==> config.mk <==
export PLATFORM = ihp-sg13g2
export DESIGN_NAME = dma_channel_arbiter
export DESIGN_NICKNAME = d
export VERILOG_FILES = /design/src/rtl/dma_channel_arbiter.sv
export SDC_FILE = /design/constraint.sdc
export NUM_CORES = 1
export LEC_CHECK = 0
export BUFFER_PORTS_ARGS = -buffer_cell sg13g2_buf_2
export CELL_PAD_IN_SITES_DETAIL_PLACEMENT = 1
export CELL_PAD_IN_SITES_GLOBAL_PLACEMENT = 1
export CORE_ASPECT_RATIO = 1.4
export CORE_UTILIZATION = 30
export CTS_BUF_LIST = sg13g2_buf_4 sg13g2_buf_8
export DETAILED_ROUTE_END_ITERATION = 12
export MAX_ROUTING_LAYER = Metal4
export PLACE_DENSITY = 0.51
export SYNTH_ARGS = -nofsm -noshare
export SYNTH_HDL_FRONTEND = slang
export SYNTH_SLANG_ARGS = --single-unit
==> constraint.sdc <==
create_clock -name CLK -period 3.9 [get_ports CLK]
set_input_delay 0.585 -clock CLK [delete_from_list [all_inputs] [get_ports CLK]]
set_output_delay 0.585 -clock CLK [all_outputs]
set_load 0.01 [all_outputs]
==> src/rtl/dma_channel_arbiter.sv <==
// Four-channel front end for a single-channel DMAC: per-channel setup registers,
// fixed/rotating arbitration, DMAC programming sequence and DREQ/DACK/EOP pass-through.
module dma_channel_arbiter #(
    parameter int NCH = 4,
    parameter int DW  = 16
) (
    input  logic           CLK,
    input  logic           RST,
    input  logic           CFGW,
    input  logic [1:0]     CFGCH,
    input  logic [1:0]     CFGSEL,
    input  logic [DW-1:0]  CFGDATA,
    input  logic           PRIO_MODE,
    input  logic [NCH-1:0] CH_REQ,
    output logic [NCH-1:0] CH_ACK,
    output logic [NCH-1:0] CH_EOP,
    output logic           REGW,
    output logic [1:0]     REGSEL,
    output logic [DW-1:0]  Setup,
    output logic           DREQ,
    input  logic           DACK,
    input  logic           EOP,
    output logic           BUSY,
    output logic [1:0]     ACTIVE_CH
);

    typedef enum logic [2:0] {
        IDLE,
        PROG0,
        PROG1,
        PROG2,
        RUN,
        DONE
    } state_t;

    state_t         state;
    logic [DW-1:0]  mode_reg  [NCH];
    logic [DW-1:0]  count_reg [NCH];
    logic [DW-1:0]  addr_reg  [NCH];
    logic [NCH-1:0] enable;
    logic [1:0]     ptr;

    logic [NCH-1:0] eligible;
    logic           any_eligible;
    logic [1:0]     winner;
    logic [1:0]     base;
    logic [1:0]     idx;
    logic           found;
    logic [NCH-1:0] grant_onehot;
    logic           cfg_allowed;

    // The granted channel's words are frozen so the DMAC sees a consistent setup.
    assign cfg_allowed = CFGW && !(BUSY && (CFGCH == ACTIVE_CH));

    always_ff @(posedge CLK) begin
        if (RST) begin
            for (int i = 0; i < NCH; i++) begin
                mode_reg[i]  <= '0;
                count_reg[i] <= '0;
                addr_reg[i]  <= '0;
            end
            enable <= '0;
        end else if (cfg_allowed) begin
            case (CFGSEL)
                2'b00:   mode_reg[CFGCH]  <= CFGDATA;
                2'b01:   count_reg[CFGCH] <= CFGDATA;
                2'b10:   addr_reg[CFGCH]  <= CFGDATA;
                default: enable[CFGCH]    <= CFGDATA[0];
            endcase
        end
    end

    // Search starts at ptr in rotating mode, at channel 0 in fixed mode.
    always_comb begin
        eligible     = enable & CH_REQ;
        any_eligible = |eligible;
        base         = PRIO_MODE ? ptr : 2'd0;
        winner       = 2'd0;
        found        = 1'b0;
        idx          = 2'd0;
        for (int i = 0; i < NCH; i++) begin
            idx = base + 2'(i);
            if (!found && eligible[idx]) begin
                winner = idx;
                found  = 1'b1;
            end
        end
    end

    always_comb begin
        grant_onehot = '0;
        grant_onehot[ACTIVE_CH] = 1'b1;
    end

    assign BUSY   = (state != IDLE);
    assign DREQ   = (state == RUN) && CH_REQ[ACTIVE_CH];
    assign CH_ACK = ((state == RUN) && DACK) ? grant_onehot : '0;

    always_ff @(posedge CLK) begin
        if (RST) begin
            state     <= IDLE;
            ptr       <= 2'd0;
            ACTIVE_CH <= 2'd0;
            REGW      <= 1'b0;
            REGSEL    <= 2'b00;
            Setup     <= '0;
            CH_EOP    <= '0;
        end else begin
            CH_EOP <= '0;
            case (state)
                IDLE: begin
                    if (any_eligible) begin
                        ACTIVE_CH <= winner;
                        REGW      <= 1'b1;
                        REGSEL    <= 2'b00;
                        Setup     <= mode_reg[winner];
                        state     <= PROG0;
                    end
                end
                PROG0: begin
                    REGSEL <= 2'b01;
                    Setup  <= count_reg[ACTIVE_CH];
                    state  <= PROG1;
                end
                PROG1: begin
                    REGSEL <= 2'b10;
                    Setup  <= addr_reg[ACTIVE_CH];
                    state  <= PROG2;
                end
                PROG2: begin
                    REGW   <= 1'b0;
                    REGSEL <= 2'b00;
                    Setup  <= '0;
                    state  <= RUN;
                end
                RUN: begin
                    if (EOP) begin
                        CH_EOP <= grant_onehot;
                        state  <= DONE;
                    end
                end
                DONE: begin
                    ptr   <= ACTIVE_CH + 2'd1;
                    state <= IDLE;
                end
                default: state <= IDLE;
            endcase
        end
    end

endmodule

==> metrics.csv, run 1 <==
metric,value,unit
clock_latency,300,ps
fill_cells,5085,
slowest_delay,290,ps
die_area,94300,sq um
startpoint_type,flip-flop,
detail-route-antenna-nets,0,
fp.dieH,356,um
clk_pin_slew,40,ps
grt_max_degree,9,
yosys_register_bits,228,
cp.required,4080,ps
drt-total-wl,51.3,mm
drtIter0Drc,341,
path_max_fanout,7,
fp.coreArea,72700,sq um
numCtsBuffers,38,
drive_gt1_share,8.36,%
vdd_drop_max,1.75,mV
drv_fanout,0,
synth_warnings,1,
rsz0062_at_grt,no,
wire_per_inst,34.8,um
final_nets,1500,
path_class,flip-flop to flip-flop,
status,"complete, no violations",
num_rows,84,
setup_viol,0,
ctsResizeCount,0,
final_area,24700,sq um
io_pins,61,
hpwl,39.1,mm
clock-root-buffer,buf_8,
gr-total-overflow,0,
slew_headroom,79.2,%
period_needed,2090,ps
fin_util,34.0,%
finalSetupTns,0,ps
grt_pass1_vias,9303,
critPathArrivalTime,2270,ps
die_w,265,um
grtUsageTotal,9.90,%
cap_violations,0,
syn_inst,1134,
p_per_area,200,nW/um^2
r2r_start,state[2],
diodes,0,
num_vias,8438,
yosysSeqAreaShare,50.5,%
placed_cell_area,23700,sq um
hold_ws,281,ps
syn_to_final_growth,11.6,%
start_util,30.5,%
hold_viol,0,
htreeDepth,3,
p_leak,2.98,uW
cpLargestDelayFamily,simple AND/OR/NAND/NOR gates,
crit_slowest_cell,buf_1,
cts_max_path_buffers,3,
path_buf_inv,3,
period_share,53.6,%
routabilityCongestion,0.595,
min_from,mode_reg[3][1],
fin_skew,10.1,ps
portBuffers,60,
ys_types,33,
crit_chain,nor3_2 -> inv_4 -> nand3_1 -> and3_2 -> and2_1 -> and2_1 -> buf_1 -> buf_1 -> mux2_1,
fmax,478,MHz
synth_area,22100,sq um
grt_pass1_wl,74.7,mm
hold_class,flip-flop to flip-flop,
detail_route.drc_violations,0,
cts_tree,done,
holdBufCountCts,0,
end_kind,flip-flop,
syn_area_per_cell,19.5,sq um
slew_viol_final,0,
n_tap_cell,0,
antenna_found_initial,0,
cp-startpoint,state[2],
worstMarginPinSlew,520,ps
cts_setup_buffers,0,
firstDrtPassIters,5,
clock_sinks,228,
viasPerCell,5.73,
==> kinds of logic after synthesis <==
kind of cell / count (synthesis) / share of synthesized area (%)
AND/OR/NAND/NOR: 329 / 12.5
flip-flops: 228 / 50.5
buffers and inverters: 222 / 9.35
multiplexers: 194 / 20.3
AO/OA/AOI/OAI: 157 / 7.14
XOR/XNOR: 3 / 0.197
other: 1 / 0.0328
==> cell usage after synthesis (all sizes together) <==
cell | number | area, sq um
nand4 | 1 | 10.9
nor2b | 101 | 920
buf | 106 | 1430
nand2b | 21 | 191
and2 | 9 | 81.6
tiehi | 1 | 7.26
xnor2 | 3 | 43.5
inv | 116 | 637
nand2 | 102 | 787
nand3 | 9 | 81.6
nor2 | 72 | 526
a21o | 2 | 25.4
nor3 | 6 | 68.9
mux4 | 49 | 1870
and4 | 2 | 29.0
and3 | 2 | 25.4
a22oi | 22 | 239
or2 | 1 | 9.07
nand3b | 3 | 38.1
a21oi | 45 | 408
mux2 | 145 | 2630
a221oi | 20 | 290
o21ai | 68 | 617
dfrbpq | 228 | 11200
==> path summary, 6_finish.rpt <==
kind | cells past startpoint | slack, ps | endpoint
min reg2reg | 2 | 280 | mode_reg[3][1]
max | 9 | 1810 | addr_reg[0][13]
max reg2reg | 9 | 1810 | addr_reg[0][13]
min | 2 | 280 | mode_reg[3][1]
==> worst reg2reg max path, delay by kind of cell, from the launching register on <==
kind,cells,stage delay (ps)
flops,1,250
buf+inv,3,590
simple gates,5,920
mux,1,220
==> routing by layer <==
layer	track usage (%)	routed length, um	vias to the layer above
Metal5	-	0	-
Metal4	0.103	560	0
Metal3	11.0	22100	49
Metal2	18.3	28600	3905
Metal1	-	-	4484
==> cell usage in the layout, fill, tap and decap left out, types with 13 or more instances in the layout <==
| cell | Yosys | routed |
|---|---|---|
| mux2_1 | 145 | 145 |
| nor2b_1 | 100 | 100 |
| nand2_1 | 89 | 89 |
| a22oi_1 | 22 | 22 |
| dfrbpq_1 | 228 | 228 |
| a221oi_1 | 20 | 20 |
| buf_8 | 19 | 41 |
| o21ai_1 | 68 | 68 |
| nand2_2 | 13 | 13 |
| inv_1 | 115 | 115 |
| nand2b_1 | 21 | 21 |
| a21oi_1 | 45 | 45 |
| buf_2 | 12 | 61 |
| mux4_1 | 49 | 49 |
| tiehi | 1 | 228 |
| buf_1 | 59 | 114 |
| nor2_1 | 71 | 71 |
==> through the flow <==
stage | total power, uW | std cells | worst slack (ps)
after global placement | 3550 | 1430 | 1590
after floorplan | 3450 | 1361 | 2140
final | 4940 | 1472 | 1810
after CTS | 4970 | 1472 | 1790
after detailed placement | 3550 | 1430 | 1550
after global routing | 5100 | 1472 | 1680
==> power breakdown <==
part	internal, uW	switching, uW
Sequential	3230	19.8
Combinational	89.3	172
Clock	778	650
==> area by class of cell <==
class	count	area, sq um	share of cell area [%]
inverter	116	637	2.58
clock inverter	1	10.9	0.0441
clock buffer	41	967	3.91
multi-input combinational	683	8890	36.0
sequential	228	11200	45.2
tie	228	1650	6.70
timing repair buffer	175	1380	5.59
(Power assumes the default switching activity.)
==> run 2: changes to the inputs <==
--- a/config.mk
+++ b/config.mk
@@ -5,6 +5,7 @@
 export SDC_FILE = /design/constraint.sdc
 export NUM_CORES = 1
 export LEC_CHECK = 0
+export ABC_AREA = 1
 export BUFFER_PORTS_ARGS = -buffer_cell sg13g2_buf_2
 export CELL_PAD_IN_SITES_DETAIL_PLACEMENT = 1
 export CELL_PAD_IN_SITES_GLOBAL_PLACEMENT = 1
@@ -13,7 +14,7 @@
 export CTS_BUF_LIST = sg13g2_buf_4 sg13g2_buf_8
 export DETAILED_ROUTE_END_ITERATION = 12
 export MAX_ROUTING_LAYER = Metal4
-export PLACE_DENSITY = 0.51
+export PLACE_DENSITY = 0.56
 export SYNTH_ARGS = -nofsm -noshare
 export SYNTH_HDL_FRONTEND = slang
 export SYNTH_SLANG_ARGS = --single-unit
==> constraint.sdc (replaced) <==
create_clock -name CLK -period 1.8 [get_ports CLK]
set_input_delay 0.27 -clock CLK [delete_from_list [all_inputs] [get_ports CLK]]
set_output_delay 0.27 -clock CLK [all_outputs]
set_load 0.01 [all_outputs]
==> metrics.csv, run 2 <==
metric,value,unit,change
fp.dieH,345,um,-3.1%
routabilityCongestion,0.538,,-9.5%
final_area,24600,sq um,-0.37%
cts_max_path_buffers,3,,unchanged
end_kind,flip-flop,,
start_util,30.5,%,about the same
metal2_usage,19.5,%,+1.2 points
num_vias,9556,,+13%
p_clk_share,26.4,%,-2.6 points
r2r_start,ptr[0],,
ys_types,28,,-15%
setup_viol,0,,unchanged
final_common_cell,o21ai_1,,
grt_pass1_vias,10497,,+13%
placed_cell_area,23500,sq um,-0.83%
cp-startpoint,ptr[0],,
grt_max_degree,9,,unchanged
fill_cells,4919,,-3.3%
status,"complete, no violations",,
detail-route-antenna-nets,0,,unchanged
critPathCapture,Setup[2],,
clock-root-buffer,buf_8,,
critPathArrivalTime,1810,ps,-460 ps
wire_per_inst,28.7,um,-18%
reg2reg_slack,150,ps,-1660 ps
use_metal3,11.6,%,+0.56 points
firstDrtPassIters,4,,-1
hold_class,primary input to flip-flop,,
clk_pin_slew,40,ps,about the same
slew_headroom,85.0,%,+5.8 points
p_per_area,470,nW/um^2,+140%
diodes,0,,unchanged
portBuffers,60,,unchanged
combinationalPowerShare,10.7,%,+5.4 points
synth_flop_cell,dfrbpq_1,,
place_inst,1703,,+19%
viasPerCell,5.44,,-5.1%
p_leak,2.64,uW,-11%
hold_viol,0,,unchanged
hpwl,40.7,mm,+4.0%
seqPwrFrac,62.9,%,-2.8 points
rr_endpoint,Setup[2],,
path_class,flip-flop to flip-flop,,
synth_warnings,1,,unchanged
n_tap_cell,0,,unchanged
synth.largest_area_cell,dfrbpq_1,,
holdBufCountCts,0,,unchanged
period_needed,1650,ps,-442 ps
yosys-top-cells-area,"dfrbpq_1 (54%), o21ai_1 (12%), nand2_1 (9.1%), a21oi_1 (4.0%), nand3_1 (3.5%)",,
fmax,607,MHz,+27%
grt_pass1_wl,76.1,mm,+1.8%
drtIter0Drc,339,,-0.59%
yosysSeqAreaShare,54.1,%,+3.7 points
synth_area,20600,sq um,-6.8%
gr-total-overflow,0,,unchanged
power.switching,2330,uW,+180%
vdd_drop_max,8.76,mV,+400%
syn_inst,1338,,+18%
rr_worst_depth,16,,+7
drt-total-wl,50.4,mm,-1.7%
num_rows,81,,-3.6%
synth_top_area_share,54.1,%,+3.7 points
yosys_register_bits,228,,unchanged
clock_latency,290,ps,about the same
clock_sinks,228,,unchanged
syn_area_per_cell,15.4,sq um,-21%
syn_to_final_growth,19.3,%,
cap_violations,0,,unchanged
drv_fanout,0,,unchanged
final_nets,1784,,+19%
cp.required,1960,ps,-2120 ps
fin_cells,1756,,+19%
cts_tree,done,,
antenna_found_initial,0,,unchanged
drive_gt1_share,13.1,%,+4.7 points
io_pins,61,,unchanged
swShare,20.1,%,+3.1 points
detail_route.drc_violations,0,,unchanged
startpoint_type,flip-flop,,
top_usage_layer,Metal2,,
grtUsageTotal,10.5,%,+0.56 points
power.internal,9250,uW,+130%
htreeDepth,3,,unchanged
layout_common_cells,"o21ai_1 (265), nand2_1 (258), tiehi (228)",,
grt_util_metal4,0,%,-0.10 points
fin_skew,11.8,ps,+1.68 ps
die_area,88600,sq um,-6.0%
period_share,91.6,%,+38 points
power,11600,uW,+130%
yosysMostFrequentCell,o21ai_1,,
path_max_fanout,8,,+1
die_w,257,um,-3.0%
slew_viol_final,0,,unchanged
fp.coreArea,67800,sq um,-6.8%
worstMarginPinSlew,375,ps,-145 ps
numCtsBuffers,38,,unchanged
ys_top_cells_by_count,"o21ai_1 (265), nand2_1 (260), dfrbpq_1 (228)",,
[run 2: changes by cell type in the layout (fill, tap and decap cells not counted), sizes merged, moves of 9 or more]
| cell | previous run | this run |
|---|---|---|
| a21oi | 45 | 96 |
| a22oi | 22 | 0 |
| and2 | 9 | 0 |
| buf | 216 | 273 |
| inv | 117 | 138 |
| mux2 | 145 | 10 |
| mux4 | 49 | 0 |
| nand2 | 102 | 292 |
| nand3 | 9 | 80 |
| nor2b | 101 | 17 |
| o21ai | 68 | 265 |
[run 2: worst max-delay path, cell delays in order (launching register included)]
cell and delay, ps:
dfrbpq_2 220, nand2_2 130, inv_4 50, nand2_1 70, nand2_1 70, nand2_2 80, a21oi_2 80, nand2_2 70
nand2_2 80, nand2_1 80, buf_8 100, buf_1 120, nand2_1 60, nand3_1 110, nand2_1 70, nand2_1 60
a21oi_1 70
[run 2: metrics by stage]
stage / hold WS (ps) / worst slack (ps) / utilization, % / setup TNS, ps
final: 158 / 151 / 36.3 / 0
after global placement: 276 / 26.8 / 34.7 / 0
after detailed placement: 278 / -8.56 / 34.7 / -12.4
after global routing: 123 / -9.01 / 36.3 / -23.5
after floorplan: 265 / 400 / - / 0
after CTS: 123 / 68.4 / 36.2 / 0
[run 2: worst min path at each step]
stage | slack (ps) | cells past startpoint | to | startpoint
after floorplan | 270 | 2 | addr_reg[0][12] | addr_reg[0][12]
after global placement | 280 | 2 | addr_reg[0][9] | addr_reg[0][9]
after detailed placement | 280 | 2 | addr_reg[0][7] | addr_reg[0][7]
after CTS | 120 | 2 | REGW | RST
after global routing | 120 | 2 | REGW | RST
final | 160 | 2 | REGW | RST
[run 2: layer usage]
layer | up-vias | wire [um]
Metal5 | - | 0
Metal2 | 4297 | 29000
Metal1 | 5204 | -
Metal3 | 55 | 20900
Metal4 | 0 | 499
[run 2: area by class of cell]
cell class | count | area, sq um | area share, %
flip-flops and latches | 228 | 11200 | 45.4
inverters | 137 | 771 | 3.13
clock buffers | 41 | 967 | 3.93
clock inverters | 1 | 10.9 | 0.0442
multi-input cells | 889 | 7850 | 31.9
tie cells | 228 | 1650 | 6.72
repair buffers | 232 | 2190 | 8.89
[run 2: power groups by stage]
stage / logic (uW) / clock network [uW] / registers [uW]
2_1_floorplan: 633 / 0 / 7310
3_3_place_gp: 1240 / 0 / 7370
6_report: 1240 / 3060 / 7280
3_5_place_dp: 1250 / 0 / 7370
4_1_cts: 1250 / 3130 / 7300
5_1_grt: 1390 / 3340 / 7310
[run 2: repair_timing]
item / 4_1_cts / 5_1_grt
setup buffers: 0 / 11
gates resized for setup: 0 / 5
endpoints found under the setup margin: 0 / 32
[run 2: logic make-up after synthesis]
logic type	share of synthesized area [%]
simple gates	19.4
compound gates	17.6
flops	54.1
buf+inv	7.82
mux	0.879
xor+xnor	0.141
other cells	0.0352
==> run 3: changes to the inputs <==
--- a/config.mk
+++ b/config.mk
@@ -10,11 +10,11 @@
 export CELL_PAD_IN_SITES_DETAIL_PLACEMENT = 1
 export CELL_PAD_IN_SITES_GLOBAL_PLACEMENT = 1
 export CORE_ASPECT_RATIO = 1.4
-export CORE_UTILIZATION = 30
+export CORE_UTILIZATION = 45
 export CTS_BUF_LIST = sg13g2_buf_4 sg13g2_buf_8
 export DETAILED_ROUTE_END_ITERATION = 12
 export MAX_ROUTING_LAYER = Metal4
-export PLACE_DENSITY = 0.56
+export PLACE_DENSITY = 0.79
 export SYNTH_ARGS = -nofsm -noshare
 export SYNTH_HDL_FRONTEND = slang
 export SYNTH_SLANG_ARGS = --single-unit
==> metrics.csv, run 3 (same netlist as run 2, synthesis figures left out) <==
metric,value,unit,change
status,"complete, no violations",,
path_max_fanout,7,,-1
end_kind,flip-flop,,
syn_to_final_growth,18.2,%,
clk_pin_slew,30,ps,about the same
routabilityCongestion,0.560,,+4.1%
fp.dieH,288,um,-16%
num_rows,66,,-19%
gr-total-overflow,0,,unchanged
viasPerCell,5.65,,+3.7%
die_area,62300,sq um,-30%
cts_max_path_buffers,3,,unchanged
portBuffers,60,,unchanged
period_share,89.4,%,-2.1 points
rsz0062_at_grt,no,,
cts_tree,done,,
grt_pass1_wl,71.4,mm,-6.1%
diodes,0,,unchanged
cap_violations,0,,unchanged
holdBufCountCts,0,,unchanged
wl_metal3,17.6,mm,-16%
clock_latency,280,ps,about the same
final_area,24400,sq um,-0.93%
period_needed,1610,ps,-38.6 ps
io_pins,61,,unchanged
antenna_found_initial,0,,unchanged
vdd_drop_max,11.9,mV,+35%
finalSetupTns,0,ps,unchanged
placed_cell_area,23400,sq um,-0.72%
clock_sinks,228,,unchanged
hold_class,primary input to flip-flop,,
drtIter0Drc,456,,+35%
drt-total-wl,45.7,mm,-9.3%
final_nets,1768,,-0.90%
fmax,621,MHz,+2.4%
wl_metal4,1.01,mm,+100%
fp.coreArea,45000,sq um,-34%
detail_route.drc_violations,0,,unchanged
drv_fanout,0,,unchanged
setup_viol,0,,unchanged
drive_gt1_share,11.8,%,-1.3 points
num_vias,9824,,+2.8%
p_leak,1.23,uW,-53%
clock-root-buffer,buf_8,,
path_class,flip-flop to flip-flop,,
critPathArrivalTime,1760,ps,-50 ps
layout_common_cells,"o21ai_1 (265), nand2_1 (259), tiehi (228)",,
register_area,11200,sq um,unchanged
grt_pass1_vias,10387,,-1.0%
detail-route-antenna-nets,0,,unchanged
die_w,216,um,-16%
fin_util,54.2,%,+18 points
slew_headroom,84.8,%,-0.23 points
grtUsageTotal,13.4,%,+2.9 points
cp.required,1950,ps,about the same
hpwl,36.7,mm,-9.8%
firstDrtPassIters,5,,+1
slew_viol_final,0,,unchanged
numCtsBuffers,38,,unchanged
startpoint_type,flip-flop,,
worstMarginPinSlew,381,ps,+5.79 ps
multiInputGateArea,7850,sq um,about the same
wire_per_inst,26.3,um,-8.5%
fill_cells,3136,,-36%
htreeDepth,3,,unchanged
start_util,45.8,%,+15 points
grt_max_degree,9,,unchanged
drt-metal2-wl,27.0,mm,-6.6%
final_common_cell,o21ai_1,,
n_tap_cell,0,,unchanged
fin_skew,7.02,ps,-4.78 ps
p_per_area,468,nW/um^2,-0.45%
hold_viol,0,,unchanged
run 3: metrics by stage:
stage	total power (uW)	worst slack, ps	hold slack, ps	cells
after detailed placement	8480	26.7	280	1695
after floorplan	7940	400	265	1565
final	11400	190	215	1740
after global placement	8450	121	275	1695
after CTS	11500	128	201	1737
after global routing	11800	14.6	198	1740
run 3: worst paths after layout:
| path | startpoint | to | slack [ps] | cells past startpoint |
|---|---|---|---|---|
| max | ptr[0] | Setup[13] | 190 | 16 |
| min | EOP | state[0] | 210 | 3 |
| min reg2reg | addr_reg[0][3] | addr_reg[0][3] | 290 | 2 |
| max reg2reg | ptr[0] | Setup[13] | 190 | 16 |
run 3: cell type report:
| cell class | instances | area share [%] |
|---|---|---|
| sequential | 228 | 45.8 |
| multi-input combinational | 889 | 32.2 |
| timing repair buffer | 216 | 8.05 |
| tie | 228 | 6.78 |
| clock buffer | 41 | 3.97 |
| inverter | 137 | 3.16 |
| clock inverter | 1 | 0.0446 |
run 3: repair_timing:
action                                  4_1_cts  5_1_grt
endpoints found under the setup margin        0       12
setup buffers                                 0        3
gates resized for setup                       0        2
run 3: where the power goes:
group	switching, uW	internal (uW)	total [uW]
combinational	792	358	1150
clock	1320	1680	3010
sequential	109	7160	7260
total	2220	9200	11400
run 3: worst max-delay path: stages (launching register included):
cell and delay [ps]:
dfrbpq_2 210, nand2_2 120, nand2_1 70, nand2_1 100, nand2_1 60, nand2_2 80
nor2_1 80, nor2b_1 50, nand2_2 40, nand2_1 80, buf_8 100, buf_1 120
nand2b_1 80, nand3_1 90, nand2_1 50, nand2_1 60, a21oi_1 90
run 3: layer usage:
metal   up-vias  GRT usage [%]  part of all wire, %
Metal1     5176              -                    -
Metal2     4491           26.0                   59
Metal3      157           13.9                   39
Metal4        0          0.136                  2.2
Metal5        -              -                    0
